--- src/rtl/uart_word_tx.sv ---
// Word-to-byte UART feeder: buffers W_D-bit words in a small FIFO and hands them
// to a byte-wide UART transmitter LSB first, using a READY/WE strobe handshake.
module uart_word_tx #(
  parameter int W_D           = 32,
  parameter int FIFO_ADDR_LEN = 2
) (
  input  logic                   CLK,
  input  logic                   RST,
  input  logic [W_D-1:0]         IN_DATA,
  input  logic                   IN_VALID,
  output logic                   IN_READY,
  output logic [7:0]             TX_DATA,
  output logic                   TX_WE,
  input  logic                   TX_READY,
  output logic                   BUSY,
  output logic                   WORD_DONE,
  output logic [FIFO_ADDR_LEN:0] COUNT
);

  localparam int NB    = W_D / 8;
  localparam int DEPTH = 1 << FIFO_ADDR_LEN;
  localparam int IDX_W = (NB > 1) ? $clog2(NB) : 1;

  localparam logic [IDX_W-1:0]         LAST_IDX = IDX_W'(NB - 1);
  localparam logic [IDX_W-1:0]         IDX_ONE  = IDX_W'(1);
  localparam logic [FIFO_ADDR_LEN-1:0] PTR_ONE  = FIFO_ADDR_LEN'(1);
  localparam logic [FIFO_ADDR_LEN:0]   CNT_ONE  = (FIFO_ADDR_LEN + 1)'(1);
  localparam logic [FIFO_ADDR_LEN:0]   DEPTH_C  = (FIFO_ADDR_LEN + 1)'(DEPTH);

  typedef enum logic [2:0] {
    IDLE      = 3'd0,
    LOAD      = 3'd1,
    WAIT_RDY  = 3'd2,
    WAIT_BUSY = 3'd3,
    DONE      = 3'd4
  } state_e;

  logic [W_D-1:0]           mem_q [DEPTH];
  logic [FIFO_ADDR_LEN-1:0] wr_ptr_q, wr_ptr_d;
  logic [FIFO_ADDR_LEN-1:0] rd_ptr_q, rd_ptr_d;
  logic [FIFO_ADDR_LEN:0]   count_q, count_d;

  state_e                   state_q, state_d;
  logic [W_D-1:0]           shift_q, shift_d;
  logic [IDX_W-1:0]         idx_q, idx_d;
  logic [7:0]               tx_data_q, tx_data_d;
  logic                     tx_we_q, tx_we_d;
  logic                     word_done_q, word_done_d;

  logic                     push;
  logic                     pop;

  assign IN_READY  = (count_q < DEPTH_C);
  assign push      = IN_VALID && IN_READY;
  assign pop       = (state_q == IDLE) && (count_q != '0);

  assign TX_DATA   = tx_data_q;
  assign TX_WE     = tx_we_q;
  assign WORD_DONE = word_done_q;
  assign COUNT     = count_q;
  assign BUSY      = (state_q != IDLE) || (count_q != '0);

  always_comb begin
    wr_ptr_d = wr_ptr_q;
    rd_ptr_d = rd_ptr_q;
    count_d  = count_q;
    if (push) begin
      wr_ptr_d = wr_ptr_q + PTR_ONE;
    end else begin
      wr_ptr_d = wr_ptr_q;
    end
    if (pop) begin
      rd_ptr_d = rd_ptr_q + PTR_ONE;
    end else begin
      rd_ptr_d = rd_ptr_q;
    end
    // A simultaneous push and pop leaves the occupancy untouched.
    if (push && !pop) begin
      count_d = count_q + CNT_ONE;
    end else if (pop && !push) begin
      count_d = count_q - CNT_ONE;
    end else begin
      count_d = count_q;
    end
  end

  always_ff @(posedge CLK) begin
    if (push) begin
      mem_q[wr_ptr_q] <= IN_DATA;
    end
  end

  always_ff @(posedge CLK or posedge RST) begin
    if (RST) begin
      wr_ptr_q <= '0;
      rd_ptr_q <= '0;
      count_q  <= '0;
    end else begin
      wr_ptr_q <= wr_ptr_d;
      rd_ptr_q <= rd_ptr_d;
      count_q  <= count_d;
    end
  end

  always_comb begin
    state_d     = state_q;
    shift_d     = shift_q;
    idx_d       = idx_q;
    tx_data_d   = tx_data_q;
    tx_we_d     = tx_we_q;
    word_done_d = 1'b0;
    case (state_q)
      IDLE: begin
        if (pop) begin
          shift_d = mem_q[rd_ptr_q];
          state_d = LOAD;
        end else begin
          state_d = IDLE;
        end
      end
      LOAD: begin
        idx_d   = '0;
        state_d = WAIT_RDY;
      end
      WAIT_RDY: begin
        if (TX_READY) begin
          tx_we_d   = 1'b1;
          tx_data_d = shift_q[7:0];
          state_d   = WAIT_BUSY;
        end else begin
          state_d = WAIT_RDY;
        end
      end
      WAIT_BUSY: begin
        // Strobe stays up until the transmitter has visibly taken the byte.
        if (!TX_READY) begin
          tx_we_d = 1'b0;
          shift_d = shift_q >> 8;
          idx_d   = idx_q + IDX_ONE;
          if (idx_q == LAST_IDX) begin
            state_d     = DONE;
            word_done_d = 1'b1;
          end else begin
            state_d = WAIT_RDY;
          end
        end else begin
          state_d = WAIT_BUSY;
        end
      end
      DONE: begin
        state_d = IDLE;
      end
      default: begin
        state_d = IDLE;
      end
    endcase
  end

  always_ff @(posedge CLK or posedge RST) begin
    if (RST) begin
      state_q     <= IDLE;
      shift_q     <= '0;
      idx_q       <= '0;
      tx_data_q   <= 8'h00;
      tx_we_q     <= 1'b0;
      word_done_q <= 1'b0;
    end else begin
      state_q     <= state_d;
      shift_q     <= shift_d;
      idx_q       <= idx_d;
      tx_data_q   <= tx_data_d;
      tx_we_q     <= tx_we_d;
      word_done_q <= word_done_d;
    end
  end

endmodule

--- config.mk ---
export PLATFORM = asap7
export DESIGN_NAME = uart_word_tx
export DESIGN_NICKNAME = d
export VERILOG_FILES = /design/src/rtl/uart_word_tx.sv
export SDC_FILE = /design/constraint.sdc
export NUM_CORES = 1
export LEC_CHECK = 0
export ABC_AREA = 1
export BUFFER_PORTS_ARGS = -buffer_cell BUFx2_ASAP7_75t_R
export CORE_MARGIN = 2.5
export CORE_UTILIZATION = 55
export CORNER = BC
export CTS_CLUSTER_SIZE = 14
export DETAILED_ROUTE_END_ITERATION = 10
export GPL_ROUTABILITY_DRIVEN = 0
export PLACE_DENSITY = 0.78
export SETUP_SLACK_MARGIN = 10.0
export SLEW_MARGIN = 5
export SYNTH_ARGS = -nofsm -noshare
export SYNTH_HDL_FRONTEND = slang
export SYNTH_SLANG_ARGS = --single-unit
--- constraint.sdc ---
# times in ps, capacitances in fF
create_clock -name CLK -period 180 [get_ports CLK]
set_input_delay 18 -clock CLK [delete_from_list [all_inputs] [get_ports CLK]]
set_output_delay 18 -clock CLK [all_outputs]
set_load 2 [all_outputs]
======== Word level (Yosys, flattened, before mapping) ========
Memory sizes are Yosys's and may differ from the RTL's.
Index checks and enable logic that the tools add are counted.
word-level totals
  memories kept ........................... 1
  logic and storage cells ................. 61
  bits of input ports ..................... 36
  output and inout bits ................... 15
  register bits after elaboration ......... 54
  RAM bits ................................ 128
operators by class
  reduce and logical (&&, ||, !) cells .... 18
  multiplexer cells ....................... 20
  add/subtract/negate cells ............... 5
  equal/unequal tests ..................... 7
  $lt $le $gt $ge ......................... 1
memories
  memory  words  bits a word  rd ports  clocked after Yosys merged registers in  write ports  line  source
  mem_q   4      32           1         0                                        1            38    logic [W_D-1:0] mem_q [DEPTH];
operator list
  kind                                               count
  2-to-1 mux 32 bit                                  2
  case mux 32 bit (2 select lines)                   1
  2-to-1 mux 3 bit                                   4
  case mux 3 bit (4 select lines)                    1
  2-to-1 mux 1 bit                                   9
  nonzero test 2 bit                                 4
  adder 2 x 1 -> 2 bit (second input constant)       3
  == test 3 x 2 -> 1 bit (second input constant)     2
  != test 2 bit (second input constant)              3
  AND reduction 3 bit                                2
  nonzero test 3 bit                                 2
  logical AND 1 bit                                  4
  case mux 2 bit (2 select lines)                    1
  AND reduction 2 bit                                2
  adder 3 x 1 -> 3 bit (second input constant)       1
  == test 3 x 1 -> 1 bit (second input constant)     1
  logical NOT 3 bit                                  1
  < comparator 3 bit (second input constant)         1
  subtractor 3 x 1 -> 3 bit (second input constant)  1
  == test 2 bit (second input constant)              1
  logical NOT 1 bit                                  2
  2-to-1 mux 2 bit                                   1
  case mux 1 bit (2 select lines)                    1
  logical OR 1 bit                                   1

======== Longest topological paths before layout ========
Gate-level depths: netlist (run 1).
  depth in word-level cells ............... 6
  mapped depth ............................ 8
  gate-level depth less buffers ........... 6

======== Worst setup path before layout (run 1) ========
No wires, ideal clock.
  kind .................................... register to register
  from .................................... reg count_q[2] (netlist: COUNT[2])
  to ...................................... reg shift_q[0]
  arrival ................................. 179.6 ps
  stages on the path, launching flop included .. 8
  data required time ...................... 165.3 ps
  slack ................................... -14.3 ps
  clock period less this slack ............ 194.3 ps
  path buffers ............................ 1
  setup time .............................. 14.7 ps
  cell sequence ........................... DFFASRHQNx1 -> AND3x4 -> NOR2x2 -> NOR2x2 -> BUFx4f -> NAND2x1 -> OAI21x1 -> INVx1
on the way
  longest elaborated chain between the ends .. 4
ends and longest elaborated chain
  what                           line  source
  start: declaration             41    logic [FIFO_ADDR_LEN:0] count_q, count_d;
  start signal: assignment       101   count_q <= count_d;
  nonzero test 3 bit             55    assign pop = (state_q == IDLE) && (count_q != '0);
  logical AND 1 bit              55
  != test 2 bit (no line)        --
  AND reduction 3 bit (no line)  --
  end signal: assignment         169   shift_q <= shift_d;
  end: declaration               44    logic [W_D-1:0] shift_q, shift_d;
Every way passes these cells.
A chain may end at the register's enable or synchronous reset.

======== Worst setup path after layout (run 1) ========
  from .................................... reg state_q[1]
  to ...................................... out BUSY
on the way
  longest elaborated chain between the ends .. 2
ends and longest elaborated chain
  what                      line  source
  start: declaration        43    state_e state_q, state_d;
  start signal: assignment  168   state_q <= state_d;
  nonzero test 3 bit        61    assign BUSY = (state_q != IDLE) || (count_q != '0);
  logical OR 1 bit          61
  end: declaration          15    output logic BUSY,
Every way passes these cells.

==> results.md, run 1 <==
- Status: complete, but fails checks
- Violated checks: negative hold slack, negative setup slack
- Final core utilization: between 70% and 80%
- Data arrival time of the worst path: 180 ps
- Setup crit end kind: primary output
- Worst Path Buf+Inv: 3
- Antenna viol nets, final: 0
- Drt wl/cell: 2.09 um
- Mapped Cells: approximately 1000
- CP Class: reg -> out
- # rows: 56
- Total gr overflow: 0
- H-tree depth: 4
- DRT iter0 DRCs: 245
- Crit path max-delay cell type: DFFASRHQNx1
- Clk buf depth: 2
- Routing usage on M3: 17.8%
- Root Driver: BUFx4
- Vias: roughly 9700
- Number of global-route vias before repair: just under 9000
- CP Max Fanout: 2
- Slew Viols, Final: 0
- Worst hold path type: in -> async
- Leak: between 100 and 150 nW
- CP max stage delay: 44 ps
- Final Hold Viols: 7
- Yosys top cell area share: between 20 and 30%
- Port bufs: 50
- Synthesized area per cell: 0.128 um^2
- Ant. Diodes: 0
- Final Cycle Share: 110%
- Seq/Total Area, Yosys: 44.0%
- CTS tree: done
- Top cells by count, synth: NAND2x1 (239), OA21x2 (137), INVx1 (129)
- Synth-to-Final Area Change: 34.9%
- Unrepaired setup endpoints after global routing: true
- First-pass GRT wire length: 4.50 mm
- DRT Pass-1 Iters: 4
- Slew Limit Headroom: 55.5%
- M2 Usage GRT: a little under a fifth
- Initial Util: 56.3%
- Crit-path leading delay family: buffers and inverters
- Startpoint types: flop
- Total clock buffers created by CTS: 17
- P per Cell Area: 56400 nW/um^2
- NumNets Final: 1332
- Die height: 20.4 um
- Worst vdd ir: around 18 mV
- Gr busiest metal: M2
- Setup WS post-layout: -18.3 ps
- # setup viols final: between 100 and 150
- Share of flip-flops with an asynchronous set or reset: 29.3%
- Clock sink total: 181
- Synth Flop Type: DFFHQNx1
- Largest net degree at the start of global routing: 57
- Most common cell in the netlist: NAND2x1
- Netlist cell types: 26
- Worst-skew pair later-pin latency: roughly 64 ps
- Fillers: 977
- DIE WIDTH: approximately 20 um
- Pwr Total: approximately 9.9 mW
- Share of cells above drive strength 1: 48.2%
- Via count normalized by instance count: just under 7
- Clk slew on worst S/H paths: around 14 ps
- # DRC: 0
- GRT Util Overall: between 8 and 9%
- Mapped Area: between 100 and 150 um^2
- Post-DP HPWL: 1.71 mm
- Die ar.: 416 um^2
- Synthesized flop and latch total: 181
- Period minus WS final: 198 ps
- Placeable Area: ~230 um^2
- GR Layer Usage M4: under 10%
- Detailed Route WL: 2.96 mm
- Hold WS: -3.56 ps
- Worst endpoint required time: around 160 ps
- Max cap viols: 0
- Least-Margin Pin Slew: 142 ps
- Post-synth top area cell: DFFHQNx1
- Ys Warns: 1
- Clk_skew: 5.41 ps
- Max Fclk: 5040 MHz
- CP cell instances: BUFx3 -> NAND2x2 -> NOR2x1 -> BUFx3 -> NAND2x1 -> BUFx3
- Top post-synthesis cells by area: DFFHQNx1 (29%), NAND2x1 (16%), DFFASRHQNx1 (15%)
- IO Pins: 51
- Pre-CTS WS: -2.37 ps
- Crit-path most repeated cell: BUFx3
[registers in the layout, indices dropped and copies added (netlist names), 2 cells and up]
| signal | flops |
|---|---|
| idx_q | 2 |
| state_q | 3 |
| TX_DATA | 8 |
| mem_q | 128 |
| wr_ptr_q | 2 |
| shift_q | 32 |
| rd_ptr_q | 2 |
| COUNT | 3 |
[layout make-up]
cell class / instances / area, um^2 / area share, %
Tap cell: 112 / 3.27 / 1.86
Sequential cell: 181 / 57.4 / 32.6
Tie cell: 53 / 2.32 / 1.32
Multi-Input combinational cell: 636 / 71.6 / 40.7
Inverter: 130 / 5.88 / 3.34
Clock buffer: 27 / 5.55 / 3.16
Timing Repair Buffer: 276 / 29.3 / 16.6
Clock inverter: 5 / 0.729 / 0.414
[final timing paths]
path,end,depth (start not counted),slack [ps],startpoint
worst min register to register,idx_q[1]$_DFFE_PP0P_,1,44,idx_q[1]$_DFFE_PP0P_
max in group asynchronous,shift_q[31]$_DFFE_PP0P_,4,140,RST
worst max register to register,mem_q[2][1]$_DFFE_PP_,7,-17,COUNT[2]$_DFFE_PP0P_
min in group CLK,wr_ptr_q[0]$_DFFE_PP0P_,4,3,IN_VALID
worst min-delay path,TX_DATA[5]$_DFFE_PP0P_,4,-4,RST
worst max-delay path,BUSY,6,-18,state_q[1]$_DFF_PP0_
[repair_timing]
| item | CTS | global route |
|---|---|---|
| cloned | 17 | 7 |
| endpoints found under the hold margin | 187 | 0 |
| endpoints found under the setup margin | 132 | 170 |
| hold buffers | 101 | 0 |
| pin swaps | 31 | 12 |
| setup buffers | 29 | 10 |
| gates resized for setup | 136 | 42 |
[worst reg2reg max path, stage delays in order, from the launching register on]
cell and delay (ps):
DFFASRHQNx1 46, BUFx3 19, INVx4 9, OR4x2 44
BUFx3 24, BUFx6f 17, NAND2x1 11, OA21x2 16
[kinds of logic (layout without fill, tap and decap cells)]
group           after synthesis  after routing  synth area share (%)
compound gates              305            305                  24.3
xor+xnor                      5              5                 0.615
fa+ha+maj                     1              1                 0.156
buf+inv                     200            438                  8.55
flops                       181            181                  44.0
other cells                   1             53                0.0335
simple gates                325            325                  22.4
[routing by layer]
metal  vias to the layer above  routed length, um  part of all wire (%)
M7                           -                  0                     0
M6                           0                  0                     0
M5                           0                 76                   2.6
M4                          58                264                   8.9
M3                         523               1560                    53
M2                        5352               1060                    36
M1                        3719                  -                     -
[power breakdown]
part | total (mW) | switching, mW | internal (mW)
combinational | 4.98 | 2.52 | 2.47
sequential | 3.46 | 0.633 | 2.82
clock | 1.48 | 0.599 | 0.885
total | 9.92 | 3.75 | 6.18
[layout by cell type, fill, tap and decap left out, types with 48 or more instances in the layout]
cell type	count
NAND2x2	111
OAI21x1	58
NAND2x1	128
OA21x2	137
AO21x1	67
DFFASRHQNx1	53
DFFHQNx1	128
BUFx6f	48
TIEHIx1	53
BUFx2	149
INVx1	123
NOR2x2	49
[through the flow]
step | setup TNS (ps) | cell area, um^2 | hold WS, ps | std cells
after global placement | -1.09 | 148 | 37.6 | 1226
final | -1094 | 176 | -3.56 | 1420
after detailed placement | -3.17 | 148 | 37.6 | 1226
after floorplan | -747 | 142 | 21.0 | 1070
after CTS | -295 | 173 | 1.80 | 1405
after global routing | -1374 | 176 | 0.831 | 1420
(Power assumes the default switching activity.)
==> run 2, diff against run 1 <==
CTS_BUF_LIST = BUFx16f_ASAP7_75t_R   (was unset)
MAX_ROUTING_LAYER = M5   (was unset)
==> run 2 against run 1 <==
Effect of this change: the run ends with negative setup slack unresolved; largest cell class unchanged; global-route usage is 2.7 points higher; worst hold slack better by 5.3 ps; power is 0.85% higher.
==> results.md, run 2 (synthesis results as in run 1) <==
- # rows: 56
- Max reg flops: between 100 and 150
- # setup viols final: 41
- Share of cells above drive strength 1: 44.6%
- NumNets Final: ~1300
- CTS tree: done
- Final Hold Viols: 0
- Worst-skew pair later-pin latency: 51 ps
- Least-Margin Pin Slew: about 130 ps
- Pwr Total: between 10 and 15 mW
- Startpoint types: flop
- Synth-to-Final Area Change: 33.2%
- # DRC: 0
- Setup WS post-layout: -8.50 ps
- First-pass GRT wire length: 4.56 mm
- Final Cycle Share: 105%
- Number of global-route vias before repair: about 8900
- CP Max Fanout: 2
- DRT Pass-1 Iters: 4
- Final core utilization: between 70% and 80%
- Slew Viols, Final: 0
- DIE WIDTH: 20.4 um
- P per Cell Area: approximately 58000 nW/um^2
- Worst hold path type: in -> reg
- Leak: 121 nW
- Vias: 9405
- Total gr overflow: 0
- Status: complete, but fails checks
- Max cap viols: 0
- Die height: 20.4 um
- Crit path max-delay cell type: DFFASRHQNx1
- GRT Util Overall: 11.0%
- Ant. Diodes: 0
- Post-Route Setup TNS: -166 ps
- CP max stage delay: 45 ps
- Detailed Route WL: 2.95 mm
- Worst vdd ir: ~25 mV
- IO Pins: 51
- Via count normalized by instance count: 6.80
- Clk buf depth: 2
- Commonest non-fill, non-tap cells in the layout: NAND2x1 (145), OA21x2 (137), DFFHQNx1 (128)
- Placeable Area: 232 um^2
- Drt wl/cell: 2.13 um
- Clk slew on worst S/H paths: around 12 ps
- Largest net degree at the start of global routing: 57
- DRT iter0 DRCs: 204
- Total clock buffers created by CTS: 17
- Max Fclk: approximately 5300 MHz
- Commonest non-fill, non-tap cell in the layout: NAND2x1
- Register bank with the most flops: mem_q
- Pre-CTS WS: -3.50 ps
- Period minus WS final: ~190 ps
- Worst endpoint required time: 162 ps
- Slew Limit Headroom: between 50% and 60%
- Port bufs: 50
- Crit-path most repeated cell: BUFx3
- Data arrival time of the worst path: approximately 170 ps
- Unrepaired setup endpoints after global routing: true
- Clk_skew: 7.53 ps
- Root Driver: BUFx16f
- Post-DP HPWL: 1.70 mm
- Post-Layout Cell Count: 1383
- H-tree depth: 4
- CP cell instances: BUFx3 -> NAND2x2 -> NOR2x1 -> BUFx3 -> NAND2x1 -> BUFx3
- Clock sink total: roughly 180
- Setup crit end kind: primary output
- Number of cells after detailed placement: ~1200
- Worst R2R Setup Slack: -8 ps
- Antenna viol nets, final: 0
- Initial Util: 56.3%
- Violated checks: negative setup slack
- Die ar.: 416 um^2
- CP Class: reg -> out
==> run 2: through the flow <==
| step | hold slack, ps | cell area, um^2 |
|---|---|---|
| global placement | 37.7 | 147 |
| CTS | 0.0777 | 171 |
| detailed placement | 37.9 | 147 |
| floorplan | 21.0 | 142 |
| finish | 1.72 | 174 |
| global route | 1.57 | 174 |
==> run 2: critical path: cells and delay by family (launching register included) <==
family / cells / cell delay, ps
buf+inv: 3 / 50
flops: 1 / 45
simple gates: 3 / 26
==> run 2: final timing paths <==
kind | startpoint | to | cells after the start
max | state_q[1]$_DFF_PP0_ | BUSY | 6
min | IN_DATA[5] | mem_q[1][5]$_DFFE_PP_ | 3
max reg2reg | state_q[1]$_DFF_PP0_ | shift_q[22]$_DFFE_PP0P_ | 8
min reg2reg | mem_q[3][7]$_DFFE_PP_ | mem_q[3][7]$_DFFE_PP_ | 2
max in group asynchronous | RST | wr_ptr_q[0]$_DFFE_PP0P_ | 3
min in group asynchronous | RST | TX_DATA[0]$_DFFE_PP0P_ | 3
==> run 2: repair_timing <==
| action | in CTS | in global routing |
|---|---|---|
| setup endpoints to repair | 167 | 176 |
| gates resized for setup | 122 | 51 |
| hold buffers | 67 | 0 |
| cloned | 26 | 6 |
| endpoints found under the hold margin | 89 | 0 |
| setup buffers | 26 | 5 |
| pin swaps | 26 | 27 |
==> run 2: layout make-up <==
| cell class | count | area (um^2) |
|---|---|---|
| Clock buffer | 18 | 5.77 |
| Sequential cell | 181 | 57.4 |
| Multi-Input combinational cell | 636 | 70.1 |
| Tap cell | 112 | 3.27 |
| Fill cell | 979 | 58.1 |
| Inverter | 130 | 5.79 |
| Tie cell | 53 | 2.32 |
| Timing Repair Buffer | 239 | 26.7 |
| Clock inverter | 14 | 2.39 |
==> run 2: power breakdown <==
part | switching, mW | internal [mW]
Clock | 0.756 | 0.982
Sequential | 0.615 | 2.83
Combinational | 2.44 | 2.39
Total | 3.81 | 6.20
==> run 2: metal layers <==
layer	global-route usage, %	vias to the layer above	routed length [um]
M5	1.94	0	89
M6	-	0	0
M1	-	3647	-
M4	2.33	60	269
M3	18.3	456	1560
M2	18.1	5242	1030
M7	-	-	0
